$ cat config.mk
export PLATFORM = ihp-sg13g2
export DESIGN_NAME = row_chunk_feeder
export DESIGN_NICKNAME = d
export VERILOG_FILES = /design/src/rtl/row_chunk_feeder.sv
export SDC_FILE = /design/constraint.sdc
export NUM_CORES = 1
export LEC_CHECK = 0
export ABC_AREA = 1
export BUFFER_PORTS_ARGS = -buffer_cell sg13g2_buf_4
export CAP_MARGIN = 20
export CORE_MARGIN = 30
export CORE_UTILIZATION = 45
export CTS_CLUSTER_DIAMETER = 50
export CTS_CLUSTER_SIZE = 7
export DETAILED_ROUTE_END_ITERATION = 10
export GPL_ROUTABILITY_DRIVEN = 1
export PLACE_DENSITY_LB_ADDON = 0.3
export REMOVE_ABC_BUFFERS = 1
export SLEW_MARGIN = 20
export SYNTH_ARGS = -nofsm -noshare
export SYNTH_HDL_FRONTEND = slang
export SYNTH_SLANG_ARGS = --single-unit
$ cat constraint.sdc
create_clock -name clk -period 2 [get_ports clk]
set_clock_uncertainty 0.05 [all_clocks]
set_input_delay 0 -clock clk [delete_from_list [all_inputs] [get_ports clk]]
set_output_delay 0 -clock clk [all_outputs]
set_load 0.01 [all_outputs]
$ cat src/rtl/row_chunk_feeder.sv
// Streams one matrix row at a time, as NI-element chunks of A and P, into the dot-product stage.
// Latency: go -> first you_can_read in 4 cycles; give_me_only -> next you_can_read in 3 cycles.
// Backpressure: chunk 0 held while I_am_ready=0; later chunks wait for give_me_only; next row waits for decoder_read_now.
//
// Ports:
//   clk, reset            clock, synchronous active-high reset
//   go                    one-cycle start pulse (ignored unless idle)
//   no_of_rows            rows in the pass, latched on go
//   no_of_multiples       chunks per row (M), latched on go, low CNT_WIDTH bits used
//   a_addr, p_addr        chunk addresses for A (row*M+chunk) and P (chunk)
//   mem_rd_en             read strobe for both memories, data returns one cycle later
//   a_rdata, p_rdata      memory read data
//   a, p                  registered chunk presented to the dot-product stage
//   start_row_by_vector   pulse alongside chunk 0 of every row
//   you_can_read          pulse: a and p hold a valid chunk
//   no_of_multiples_out   latched chunks-per-row value
//   give_me_only          dot-product stage asks for the next chunk
//   decoder_read_now      dot-product stage has consumed the row result
//   I_am_ready            dot-product stage can accept a new row
//   row_index             current row, 0-based
//   busy, done            pass in progress / one-cycle completion pulse
//   stall_cycles          only when ROW_FEEDER_STALL_CNT_EN is defined: saturating count of
//                         cycles spent waiting on the dot-product stage during the pass

module row_chunk_feeder #(
    parameter int NI            = 8,
    parameter int ELEMENT_WIDTH = 32,
    parameter int ADDR_WIDTH    = 12,
    parameter int CNT_WIDTH     = 16
) (
    input  logic                          clk,
    input  logic                          reset,
    input  logic                          go,
    input  logic [CNT_WIDTH-1:0]          no_of_rows,
    input  logic [31:0]                   no_of_multiples,
    output logic [ADDR_WIDTH-1:0]         a_addr,
    output logic [ADDR_WIDTH-1:0]         p_addr,
    output logic                          mem_rd_en,
    input  logic [NI*ELEMENT_WIDTH-1:0]   a_rdata,
    input  logic [NI*ELEMENT_WIDTH-1:0]   p_rdata,
    output logic [NI*ELEMENT_WIDTH-1:0]   a,
    output logic [NI*ELEMENT_WIDTH-1:0]   p,
    output logic                          start_row_by_vector,
    output logic                          you_can_read,
    output logic [31:0]                   no_of_multiples_out,
    input  logic                          give_me_only,
    input  logic                          decoder_read_now,
    input  logic                          I_am_ready,
    output logic [CNT_WIDTH-1:0]          row_index,
    output logic                          busy,
    output logic                          done
`ifdef ROW_FEEDER_STALL_CNT_EN
    ,
    output logic [31:0]                   stall_cycles
`endif
);

    localparam int DW = NI * ELEMENT_WIDTH;

    typedef enum logic [2:0] {
        S_IDLE,
        S_ISSUE,
        S_CAPTURE,
        S_PRESENT,
        S_REQ_WAIT,
        S_ROW_WAIT,
        S_DONE
    } state_t;

    state_t                  state_q, state_d;
    logic [CNT_WIDTH-1:0]    rows_q, rows_d;
    logic [31:0]             mult_q, mult_d;
    logic [CNT_WIDTH-1:0]    row_q, row_d;
    logic [CNT_WIDTH-1:0]    chunk_q, chunk_d;
    logic [ADDR_WIDTH-1:0]   base_q, base_d;
    logic [DW-1:0]           a_q, a_d;
    logic [DW-1:0]           p_q, p_d;

    logic [CNT_WIDTH-1:0]    m_lo;
    logic [ADDR_WIDTH-1:0]   m_addr;
    logic                    chunk_zero;
    logic                    chunk_last;
    logic                    row_last;
    logic                    rd_en_c;
    logic                    ycr_c;
    logic                    start_c;
    logic                    done_c;

    // Only the low CNT_WIDTH bits of M take part in counting and addressing.
    assign m_lo       = mult_q[CNT_WIDTH-1:0];
    assign m_addr     = ADDR_WIDTH'(m_lo);
    assign chunk_zero = (chunk_q == '0);
    assign chunk_last = (chunk_q == m_lo - CNT_WIDTH'(1));
    assign row_last   = (row_q == rows_q - CNT_WIDTH'(1));

    // Next-state and per-state strobes.
    always_comb begin
        state_d = state_q;
        rows_d  = rows_q;
        mult_d  = mult_q;
        row_d   = row_q;
        chunk_d = chunk_q;
        base_d  = base_q;
        a_d     = a_q;
        p_d     = p_q;
        rd_en_c = 1'b0;
        ycr_c   = 1'b0;
        start_c = 1'b0;
        done_c  = 1'b0;

        case (state_q)
            S_IDLE: begin
                if (go) begin
                    rows_d  = no_of_rows;
                    mult_d  = no_of_multiples;
                    row_d   = '0;
                    chunk_d = '0;
                    base_d  = '0;
                    // Empty pass: nothing to read, finish straight away.
                    if ((no_of_rows == '0) || (no_of_multiples[CNT_WIDTH-1:0] == '0)) begin
                        state_d = S_DONE;
                    end else begin
                        state_d = S_ISSUE;
                    end
                end
            end

            S_ISSUE: begin
                rd_en_c = 1'b1;
                state_d = S_CAPTURE;
            end

            S_CAPTURE: begin
                a_d     = a_rdata;
                p_d     = p_rdata;
                state_d = S_PRESENT;
            end

            S_PRESENT: begin
                // A new row may only start once the dot-product stage is ready;
                // mid-row chunks are already paced by give_me_only.
                if (!(chunk_zero && !I_am_ready)) begin
                    ycr_c   = 1'b1;
                    start_c = chunk_zero;
                    if (chunk_last) begin
                        state_d = S_ROW_WAIT;
                    end else begin
                        state_d = S_REQ_WAIT;
                    end
                end
            end

            S_REQ_WAIT: begin
                if (give_me_only) begin
                    chunk_d = chunk_q + CNT_WIDTH'(1);
                    state_d = S_ISSUE;
                end
            end

            S_ROW_WAIT: begin
                if (decoder_read_now) begin
                    row_d   = row_q + CNT_WIDTH'(1);
                    chunk_d = '0;
                    // Row base advances by M instead of multiplying row*M.
                    base_d  = base_q + m_addr;
                    if (row_last) begin
                        state_d = S_DONE;
                    end else begin
                        state_d = S_ISSUE;
                    end
                end
            end

            S_DONE: begin
                done_c  = 1'b1;
                state_d = S_IDLE;
            end

            default: begin
                state_d = S_IDLE;
            end
        endcase
    end

    always_ff @(posedge clk) begin
        if (reset) begin
            state_q <= S_IDLE;
            rows_q  <= '0;
            mult_q  <= '0;
            row_q   <= '0;
            chunk_q <= '0;
            base_q  <= '0;
            a_q     <= '0;
            p_q     <= '0;
        end else begin
            state_q <= state_d;
            rows_q  <= rows_d;
            mult_q  <= mult_d;
            row_q   <= row_d;
            chunk_q <= chunk_d;
            base_q  <= base_d;
            a_q     <= a_d;
            p_q     <= p_d;
        end
    end

    // Addresses wrap at ADDR_WIDTH bits.
    assign a_addr              = base_q + ADDR_WIDTH'(chunk_q);
    assign p_addr              = ADDR_WIDTH'(chunk_q);
    assign mem_rd_en           = rd_en_c;
    assign a                   = a_q;
    assign p                   = p_q;
    assign start_row_by_vector = start_c;
    assign you_can_read        = ycr_c;
    assign no_of_multiples_out = mult_q;
    assign row_index           = row_q;
    assign busy                = (state_q != S_IDLE) && (state_q != S_DONE);
    assign done                = done_c;

`ifdef ROW_FEEDER_STALL_CNT_EN
    logic [31:0] stall_q, stall_d;
    logic        stall_now;

    // Waiting cycles: chunk request, row completion, or a row start held off by I_am_ready.
    always_comb begin
        stall_now = (state_q == S_REQ_WAIT) || (state_q == S_ROW_WAIT) ||
                    ((state_q == S_PRESENT) && chunk_zero && !I_am_ready);
        stall_d   = stall_q;
        if ((state_q == S_IDLE) && go) begin
            stall_d = '0;
        end else if (stall_now && (stall_q != '1)) begin
            stall_d = stall_q + 32'd1;
        end
    end

    always_ff @(posedge clk) begin
        if (reset) begin
            stall_q <= '0;
        end else begin
            stall_q <= stall_d;
        end
    end

    assign stall_cycles = stall_q;
`endif

endmodule

Word level (Yosys, flattened, before mapping)
Cells that the tools add are included.
Widths: inputs -> output; s select.
- register bits after elaboration: 607
- bits of input ports: 566
- output and inout bits: 589
- logic and storage cells: 65
- add/subtract/negate cells: 6
- equality and inequality tests: 13
- muxes and demuxes: 23
- reduce and logical (&&, ||, !) cells: 15
- operators by type and width (operator ; count):
    $mux 16 ; 4
    $logic_not 16->1 ; 3
    $pmux 16 s3 ; 1
    $add 16x1->16 const B ; 2
    $eq 16x16->1 ; 2
    $pmux 16 s2 ; 1
    $sub 16x1->16 const B ; 2
    $add 12x12->12 ; 2
    $mux 12 ; 2
    $pmux 12 s2 ; 1
    $mux 3 ; 6
    $pmux 3 s6 ; 1
    $eq 3x3->1 const B ; 3
    $ne 2x2->1 const B ; 4
    $reduce_and 4->1 ; 2
    $mux 1 ; 7
    $eq 3x2->1 const B ; 2
    $reduce_bool 3->1 ; 2
    $eq 3x1->1 const B ; 1
    $logic_not 3->1 ; 1
    $ne 3x3->1 const B ; 1
    $reduce_and 3->1 ; 1
    $logic_and 1x1->1 ; 2
    $reduce_and 2->1 ; 1
    other kinds (3) ; 3

Logic depth before layout (Yosys ltp)
Gate-level depths: netlist of run 1.
- depth after elaboration: 5
- mapped depth: 22
- depth with buffers taken out: 20

Worst setup path after synthesis of run 1
OpenSTA, ideal clock, no wires.
- path kind: register -> register
- start: reg state_q[0]
- end: reg row_q[15] (netlist: row_index[15])
- library setup time: 124 ps
- data arrival time: 1690 ps
- data required time: 1826 ps
- path slack: 136 ps
- stages on the path, launching flop included: 21
- path buffers: 3
- period minus slack after synthesis: 1864 ps
- cell sequence: dfrbpq_1 > buf_8 > nor3_2 > nand2_2 > buf_4 > nand2_2 > buf_8 > nand3_1 > nor2b_2 > nand2_2 > nor3_2 > nand2_2 > nor2b_2 > nand2_2 > nor2b_2 > nand2_2 > nor3_2 > nand2_2 > nor2_2 > xnor2_1 > nor2_1
- cells in the longest elaborated chain, start to end: 3
- elaborated cells between the ends (all ways): 7
- classes of those cells: eq/ne (3); mux (1); reduce/logical (3)
- ends and longest elaborated chain (what ; RTL line ; text):
    start, declared ; 70 ; state_t state_q, state_d;
    start signal, assigned ; 196 ; state_q <= state_d;
    $eq 3x3->1 / $logic_not 3->1 (equally long branches) ; 111 ; case (state_q)
    $ne 2x2->1 (no line) / $reduce_bool 2->1 (equally long branches) ; n/a ;
    $reduce_and 3->1 (no line) ; n/a ;
    end signal, assigned ; 199 ; row_q <= row_d;
    end, declared ; 73 ; logic [CNT_WIDTH-1:0] row_q, row_d;
Several ways; a longest one is shown, not always the timed one.
A chain may end at the register's enable or synchronous reset.

Worst setup path after layout of run 1
- start: reg state_q[1]
- end: reg row_q[15] (netlist: row_index[15])
Same word-level chain as after synthesis.

==> reports/metrics.cfg, run 1 <==
[cells_and_area]
drive_gt1_share_pct = 25.0
syn2layout_area_growth_pct = 77.1
final_cells = 5729
fin_area_sq_um = 87800
nets = 6232
finalCoreUtilization_pct = 80.6
layout_commonest_cell = buf_4
final_cell_mix = buf_4 (1160), inv_1 (637), tiehi (607), dfrbpq_1 (597), a21oi_1 (592)

[clock_network]
cts_num_sinks = 607
clockRootBuffer = buf_16
cts_buffer_depth = 3
cts_buffers = 118
tritoncts = done
clock_latency_ns = 0.35
clk_pin_slew_ns = 0.03
cts_max_level = 4

[routing]
drc = 0
drt_wl_total_microns = 233000
avgViaCountPerCell = 6.18
first_pass_iters = 5
wl_per_cell_microns = 40.7
drtAntennaViolNets = 0
vias = 35422
first_iter_violations = 3624

[yosys]
synth_seq_cells = 607
yosys_warnings = 1
avgSynthCellArea_sq_um = 16.1
synth.distinct_cells = 28
syn_area_sq_um = 49600
netlist_instances = 3074
ys_seq_area_share_pct = 60.0

[sta]
finalWorstSetupSlack_ns = -0.114
finalHoldViolCount = 0
drv_slew = 0
fin_setup_tns_ns = -0.335
max_slew_margin_pct = 87.6
setup_viol = 6
fmax_mhz = 473
min_period_over_period_pct = 106
worst_pin_slew_ns = 0.312
fin_crit_ns = 2.11
rsz0062_at_grt = true
drv_fanout = 1

[place]
place_ws_ns = 0.0147
place_inst = 4911
dp_hpwl_microns = 149000
gp_congestion = 0.680
post_dp_cell_area_sq_um = 71500
numPortBuffers = 1154

[worst_setup_path]
reg2reg_depth = 17
critPathMaxFanout = 5
r2r_end = row_index[15]
crit_required_ns = 2.17
reg2reg_from = state_q[1]
cp-start-kind = flip-flop
crit_type = reg2reg
arrival_ns = 2.29
r2r_setup_slack_ns = -0.11
endpoint_kind = flip-flop

[floorplan]
io_pins = 1155
die-area_sq_um = 154000
dieHeight_microns = 392
coreArea_sq_um = 109000
tap_cells = 0
die_width_microns = 392
start_util_pct = 45.5
placementRows = 87

[run_status]
failed_checks = max-fanout violations, negative setup slack
status = complete, but fails checks

[global_routing]
grt_pass1_vias = 33179
grt_use_total_pct = 18.7
antenna_found_initial = 5
grt_pass1_wl_microns = 312000
grt_max_degree = 17
grt_overflow = 0

[power_and_ir_drop]
irDropWorstVdd_v = 0.0110
power_leakage_nw = 2430
p_per_area_nw_per_um2 = 600

[worst_hold_path]
min_to = a[181]
min_from = a_rdata[181]
hold-path-cell-count = 4
worstHoldPathType = in2reg

[flow_run]
cap_viol_max_count = 0

-- cells in the mapped netlist, drive strengths merged --
master | count | area (sq um)
nor3 | 40 | 399
and2 | 4 | 36.3
inv | 626 | 3410
nor4 | 12 | 131
o21ai | 581 | 5270
nand4 | 10 | 109
a21o | 2 | 25.4
nand2b | 6 | 54.4
xor2 | 13 | 189
xnor2 | 45 | 653
dfrbpq | 607 | 29700
buf | 249 | 1910
nand3 | 37 | 336
nor2b | 14 | 145
tiehi | 1 | 7.26
nand2 | 144 | 1070
a22oi | 2 | 21.7
nor2 | 81 | 610
nand3b | 3 | 38.1
a21oi | 597 | 5420
-- worst max-delay path by stage --
stage / depth (start not counted) / endpoint / start
floorplan: 3 / a[0] / state_q[1]
global placement: 18 / chunk_q[11] / state_q[2]
detailed placement: 17 / row_index[15] / state_q[0]
CTS: 17 / row_index[14] / state_q[0]
global route: 17 / row_index[15] / state_q[1]
finish: 17 / row_index[15] / state_q[1]
-- registers in the layout, summed over array words and instances, names as in the netlist --
register             cells
base_q                  12
a                      256
state_q                  3
chunk_q                 16
no_of_multiples_out     32
rows_q                  16
p                      256
row_index               16
-- cell type report --
class,count,area (sq um)
diodes,4,21.8
clock buffers,136,6040
clock inverters,43,285
fillers,3223,21100
inverters,626,3430
multi-input cells,1591,14700
flip-flops and latches,607,29800
tie cells,607,4410
repair buffers,2115,29200
-- routing by layer --
metal	up-vias	global-route usage [%]	wire, microns
Metal3	3091	26.1	90900
Metal4	90	3.99	30100
Metal1	15039	-	-
Metal5	-	0.132	1010
Metal2	17202	46.9	111000
-- critical path, cell delays in order, from the launching register on --
cell and delay (ns):
dfrbpq_2 0.21, nor3_2 0.15, nand2_2 0.09, nand2_2 0.06, nand3_1 0.14, nor2b_2 0.11, nand2_2 0.09, nor3_2 0.19
nand2_2 0.10, nor2b_2 0.09, nand2_2 0.08, nor2b_2 0.09, nand2_2 0.09, nor3_2 0.15, nand2_2 0.08, nor2_2 0.08
xnor2_1 0.10, nor2_1 0.04
-- cells by family after synthesis --
group,synth area share (%)
buffers and inverters,10.7
DFF,60.0
and+or+nand+nor,5.91
other,0.0146
AOI/OAI and AO/OA,21.7
xor gates and xnor gates,1.70
-- metrics by stage --
stage | power (mW) | hold slack (ns)
2_1_floorplan | 21.2 | 0.00272
5_1_grt | 53.9 | 0.0659
4_1_cts | 50.5 | 0.0237
3_3_place_gp | 35.2 | 0.113
3_5_place_dp | 35.5 | 0.114
6_report | 52.7 | 0.146
-- power breakdown --
group	switching [mW]	internal, mW
combinational	7.91	6.63
clock	4.75	9.73
sequential	2.00	21.6
total	14.7	38.0
-- what timing repair did --
action	4_1_cts	5_1_grt
hold endpoints to repair	583	0
setup buffers	7	61
hold buffers	567	0
pin swaps	5	37
resized for setup	7	52
setup endpoints to repair	8	22
No activity file was read; power rests on OpenSTA's default activity.
==> run 2, diff against run 1 <==
--- a/config.mk
+++ b/config.mk
@@ -14,7 +14,7 @@
 export CTS_CLUSTER_SIZE = 7
 export DETAILED_ROUTE_END_ITERATION = 10
 export GPL_ROUTABILITY_DRIVEN = 1
-export PLACE_DENSITY_LB_ADDON = 0.3
+export PLACE_DENSITY = 0.76
 export REMOVE_ABC_BUFFERS = 1
 export SLEW_MARGIN = 20
 export SYNTH_ARGS = -nofsm -noshare
==> run 2 against run 1 <==
Compared with the run above:
- the run still ends with max-fanout violations, negative setup slack unresolved
- utilization is 0.47 points higher
- first-iteration DRC count is 0.50% higher
- count of clock-buffer cells in the layout is 10 higher
- via count is 1.8% lower
- critical path type unchanged
- largest power group unchanged
==> reports/metrics.cfg, run 2 (synthesized netlist as in run 1, its figures left out) <==
[global_routing]
grt_use_total_pct = 18.1  ; -0.50 points
grt_overflow = 0  ; unchanged
grt_pass1_wl_microns = 304000  ; -2.6%
antenna_found_initial = 1  ; -4
grt_pass1_vias = 32653  ; -1.6%
grt_max_degree = 17  ; unchanged

[floorplan]
placementRows = 87  ; unchanged
start_util_pct = 45.5  ; unchanged
die-area_sq_um = 154000  ; unchanged
coreArea_sq_um = 109000  ; unchanged
dieHeight_microns = 392  ; unchanged
io_pins = 1155  ; unchanged
die_width_microns = 392  ; unchanged
tap_cells = 0  ; unchanged

[routing]
drtAntennaViolNets = 0  ; unchanged
avgViaCountPerCell = 6.04  ; -2.3%
first_pass_iters = 5  ; unchanged
vias = 34799  ; -1.8%
drt_wl_total_microns = 227000  ; -2.6%
first_iter_violations = 3642  ; +0.50%
drc = 0  ; unchanged
wl_per_cell_microns = 39.4  ; -3.2%

[sta]
rsz0062_at_grt = true
drv_fanout = 1  ; unchanged
drv_slew = 0  ; unchanged
setup_viol = 7  ; +1
min_period_over_period_pct = 110  ; +4.4 points
worst_pin_slew_ns = 0.302  ; -0.00914 ns
max_slew_margin_pct = 87.9  ; +0.36 points
holdWs_ns = 0.107  ; -0.0396 ns
fmax_mhz = 454  ; -4.0%
finalHoldViolCount = 0  ; unchanged
finalWorstSetupSlack_ns = -0.202  ; -0.0878 ns
fin_crit_ns = 2.20  ; +0.0878 ns
fin_setup_tns_ns = -0.829  ; -0.494 ns

[cells_and_area]
nets = 6264  ; +0.51%
final_cells = 5762  ; +0.58%
n_antenna_cell = 0  ; -4
syn2layout_area_growth_pct = 78.1
drive_gt1_share_pct = 25.1  ; +0.10 points
fin_area_sq_um = 88300  ; +0.58%
nFillCells = 3370  ; +4.6%
final_cell_mix = buf_4 (1158), inv_1 (638), tiehi (607), dfrbpq_1 (598), a21oi_1 (592)
layout_commonest_cell = buf_4

[clock_network]
cts_max_level = 4  ; unchanged
tritoncts = done
cts_buffers = 125  ; +5.9%
clk_pin_slew_ns = 0.02  ; about the same
cts_num_sinks = 607  ; unchanged
clockRootBuffer = buf_16
cts_buffer_depth = 3  ; unchanged
clock_latency_ns = 0.35  ; about the same

[worst_hold_path]
worstHoldPathType = in2reg

[worst_setup_path]
crit_required_ns = 2.17  ; about the same
crit_type = reg2reg
arrival_ns = 2.37  ; +0.08 ns
endpoint_kind = flip-flop
cp-start-kind = flip-flop
critPathMaxFanout = 6  ; +1

[flow_run]
cap_viol_max_count = 0  ; unchanged

[power_and_ir_drop]
p_per_area_nw_per_um2 = 598  ; -0.35%
power_leakage_nw = 2380  ; -2.3%
irDropWorstVdd_v = 0.0168  ; +52%

[run_status]
status = complete, but fails checks
failed_checks = max-fanout violations, negative setup slack

[place]
place_inst = 4925  ; +0.29%
gp_congestion = 0.683  ; +0.43%
dp_hpwl_microns = 152000  ; +2.1%
place_ws_ns = -0.0207  ; -0.0354 ns
numPortBuffers = 1154  ; unchanged
post_dp_cell_area_sq_um = 71700  ; +0.26%

-- run 2: cell count changes in the layout (fill, tap and decap cells not counted), moves of 2 or more --
| cell | before | now |
|---|---|---|
| buf_16 | 130 | 132 |
| buf_2 | 23 | 36 |
| buf_1 | 350 | 359 |
| buf_8 | 21 | 32 |
| nand2_1 | 125 | 127 |
| dlygate4sd3_1 | 567 | 569 |
| nor2_2 | 18 | 10 |
| nand2_2 | 19 | 17 |
| buf_4 | 1160 | 1158 |
| antennanp | 4 | 0 |
| inv_4 | 4 | 7 |
| nor2_1 | 63 | 71 |
| inv_2 | 28 | 26 |
-- run 2: worst max-delay path: stages, from the launching register on --
cell,delay [ns]
dfrbpq_2,0.21
nor3_2,0.15
nand2_2,0.09
nand2_2,0.05
nand3_1,0.14
nor2b_2,0.12
nand2_2,0.11
nor3_2,0.18
nand2_2,0.09
nor2b_2,0.10
nand2_2,0.08
nor2b_2,0.08
nand2_2,0.08
nor3_2,0.19
nand2_2,0.11
nor2_2,0.09
xnor2_1,0.10
nor2_1,0.04
-- run 2: power breakdown --
part	total (mW)	internal (mW)	switching, mW
combinational	14.2	6.56	7.67
clock	15.0	10.2	4.79
sequential	23.6	21.6	1.95
-- run 2: timing repair --
item                                    4_1_cts  5_1_grt
endpoints found under the hold margin       575        0
hold buffers                                569        0
endpoints found under the setup margin        6       18
setup buffers                                 3       74
pin swaps                                     3       28
gates resized for setup                       5       35
-- run 2: area by class of cell --
cell class,count,area [sq um],share of cell area (%)
clock buffer,146,6320,7.16
clock inverter,45,318,0.360
inverter,626,3420,3.87
multi-input combinational,1591,14600,16.6
sequential,607,29800,33.7
tie,607,4410,4.99
timing repair buffer,2140,29500,33.4
-- run 2: final timing paths --
check,start,end,slack (ns),cells past startpoint
max,state_q[0],row_index[15],-0.20,17
min,no_of_rows[9],state_q[2],0.11,8
max reg2reg,state_q[0],row_index[15],-0.20,17
min reg2reg,no_of_multiples_out[27],no_of_multiples_out[27],0.24,2
-- run 2: per-stage QoR --
step / utilization [%] / power [mW]
final: 81.1 / 52.8
after global routing: 81.1 / 54.1
after CTS: 80.4 / 51.0
after detailed placement: 65.8 / 35.6
after global placement: 65.8 / 35.2
after floorplan: - / 21.2
-- run 2: metal layers --
layer / global-route usage, % / vias up / wire [microns]
Metal1: - / 15116 / -
Metal2: 45.8 / 17072 / 112000
Metal3: 25.8 / 2528 / 89200
Metal4: 3.06 / 83 / 24200
Metal5: 0.240 / - / 1250
==> run 3, diff against run 2 <==
--- a/config.mk
+++ b/config.mk
@@ -8,6 +8,7 @@
 export ABC_AREA = 1
 export BUFFER_PORTS_ARGS = -buffer_cell sg13g2_buf_4
 export CAP_MARGIN = 20
+export CORE_ASPECT_RATIO = 0.9
 export CORE_MARGIN = 30
 export CORE_UTILIZATION = 45
 export CTS_CLUSTER_DIAMETER = 50
==> run 3 against run 2 <==
Compared with the run above:
- the run still ends with max-fanout violations, negative setup slack unresolved
- setup slack gained 0.11 ns
- count of clock-buffer cells in the layout shrank 8
- combinational power is essentially flat
- worst hold slack gained 0.021 ns
- sequential power is essentially flat
- first-iteration DRC count shrank 5.0%
- total power shrank 0.67%
- maximum frequency grew 5.4%
- largest cell class unchanged
==> reports/metrics.cfg, run 3 (synthesized netlist as in run 1, its figures left out) <==
[routing]
first_pass_iters = 5  ; unchanged
drc = 0  ; unchanged
drtAntennaViolNets = 0  ; unchanged
vias = 34931  ; +0.38%
drt_wl_total_microns = 227000  ; about the same
avgViaCountPerCell = 6.05  ; +0.21%
wl_per_cell_microns = 39.3  ; -0.15%
first_iter_violations = 3460  ; -5.0%

[sta]
finalHoldViolCount = 0  ; unchanged
fin_crit_ns = 2.09  ; -0.113 ns
drv_slew = 0  ; unchanged
worst_pin_slew_ns = 0.457  ; +0.155 ns
rsz0062_at_grt = true
fmax_mhz = 479  ; +5.4%
min_period_over_period_pct = 104  ; -5.6 points
setup_viol = 6  ; -1
holdWs_ns = 0.128  ; +0.0212 ns
finalWorstSetupSlack_ns = -0.0892  ; +0.113 ns
max_slew_margin_pct = 81.8  ; -6.2 points
fin_setup_tns_ns = -0.192  ; +0.637 ns
drv_fanout = 1  ; unchanged

[global_routing]
grt_overflow = 0  ; unchanged
grt_max_degree = 17  ; unchanged
antenna_found_initial = 2  ; +1
grt_pass1_wl_microns = 304000  ; +0.26%
busiest_layer = Metal2
grtUsagemetal3_pct = 26.9  ; +1.1 points
grt_use_metal4_pct = 2.72  ; -0.34 points
grt_pass1_vias = 33302  ; +2.0%
grt_use_total_pct = 18.1  ; -0.065 points
grt_util_metal2_pct = 44.2  ; -1.7 points

[worst_setup_path]
crit_type = reg2reg
crit_required_ns = 2.19  ; +0.02 ns
critPathMaxFanout = 4  ; -2
arrival_ns = 2.27  ; -0.10 ns
cp-start-kind = flip-flop
endpoint_kind = flip-flop

[clock_network]
cts_buffers = 119  ; -4.8%
cts_num_sinks = 607  ; unchanged
clk_pin_slew_ns = 0.03  ; about the same
clock_latency_ns = 0.37  ; +0.02 ns
cts_buffer_depth = 3  ; unchanged
clockRootBuffer = buf_16
cts_max_level = 4  ; unchanged
tritoncts = done

[cells_and_area]
nets = 6279  ; +0.24%
final_cell_mix = buf_4 (1154), inv_1 (643), tiehi (607), dfrbpq_1 (597), a21oi_1 (590)
layout_commonest_cell = buf_4
finalCoreUtilization_pct = 80.5  ; -0.58 points
syn2layout_area_growth_pct = 78.0  ; about the same
drive_gt1_share_pct = 24.4  ; -0.71 points

[floorplan]
start_util_pct = 45.2  ; -0.30 points
io_pins = 1155  ; unchanged
die-area_sq_um = 154000  ; about the same
tap_cells = 0  ; unchanged
dieHeight_microns = 375  ; -4.3%
coreArea_sq_um = 110000  ; +0.66%
placementRows = 83  ; -4.6%
die_width_microns = 410  ; +4.6%

[place]
numPortBuffers = 1154  ; unchanged
gp_congestion = 0.685  ; +0.35%
dp_hpwl_microns = 150000  ; -0.99%

[power_and_ir_drop]
irDropWorstVdd_v = 0.0138  ; -18%
power_leakage_nw = 2430  ; +2.1%
p_per_area_nw_per_um2 = 594  ; -0.61%
power_mw = 52.4  ; -0.67%

[flow_run]
cap_viol_max_count = 0  ; unchanged

[worst_hold_path]
worstHoldPathType = in2reg

[run_status]
failed_checks = max-fanout violations, negative setup slack
status = complete, but fails checks

==> run 3: changes by cell type in the layout (fill, tap and decap cells not counted), sizes merged <==
cell         previous run  this run
inv                   671       666
antennanp               0         2
buf                  1717      1714
dlygate4sd3           569       585
==> run 3: area by class of cell <==
type / count / area [sq um]
diodes: 2 / 10.9
clock buffers: 138 / 6150
clock inverters: 40 / 263
fillers: 3376 / 21400
inverters: 626 / 3420
multi-input cells: 1591 / 14600
flip-flops and latches: 607 / 29800
tie cells: 607 / 4410
repair buffers: 2161 / 29600
==> run 3: path summary, 6_finish.rpt <==
check             depth (start not counted)  slack [ns]                    start                 endpoint
setup / recovery                         15       -0.09   no_of_multiples_out[0]               state_q[0]
hold / removal                            4        0.13              a_rdata[70]                    a[70]
setup reg to reg                         15       -0.09   no_of_multiples_out[0]               state_q[0]
hold reg to reg                           2        0.25  no_of_multiples_out[17]  no_of_multiples_out[17]
==> run 3: power breakdown <==
group,internal (mW),total [mW],switching [mW]
combinational,6.56,14.3,7.71
clock,9.90,14.6,4.69
sequential,21.6,23.6,1.93
total,38.1,52.4,14.3
==> run 3: timing repair <==
action / 4_1_cts / 5_1_grt
setup buffers: 25 / 51
pin swaps: 8 / 26
endpoints found under the setup margin: 7 / 21
gates resized for setup: 11 / 37
hold buffers: 566 / 19
hold endpoints to repair: 576 / 19
==> run 3: per-stage QoR <==
step	cell area, sq um	cells	worst slack, ns
floorplan	52100	3431	-31.01
global placement	71500	4933	0.104
detailed placement	71600	4938	-0.00243
CTS	87400	5707	-0.00389
global route	88200	5772	-0.281
finish	88200	5772	-0.0892
==> run 3: routing by layer <==
layer | vias up | wire (microns) | share of wire (%)
Metal5 | - | 2200 | 0.97
Metal4 | 175 | 22600 | 9.9
Metal3 | 2545 | 93300 | 41
Metal2 | 17067 | 109000 | 48
Metal1 | 15144 | - | -
==> run 3: critical path, stage by stage (launching register included) <==
cell and delay [ns]:
dfrbpq_1 0.19, nor2_2 0.11, nand4_1 0.23, nor3_2 0.21, nand3_1 0.19, nor2_1 0.13
nand3_1 0.18, nor2_2 0.12, nand2_1 0.07, nand2_1 0.04, nand2_1 0.07, nand2_1 0.05
nand3_1 0.10, nor3_2 0.10, nor3_1 0.06, nor2b_1 0.06
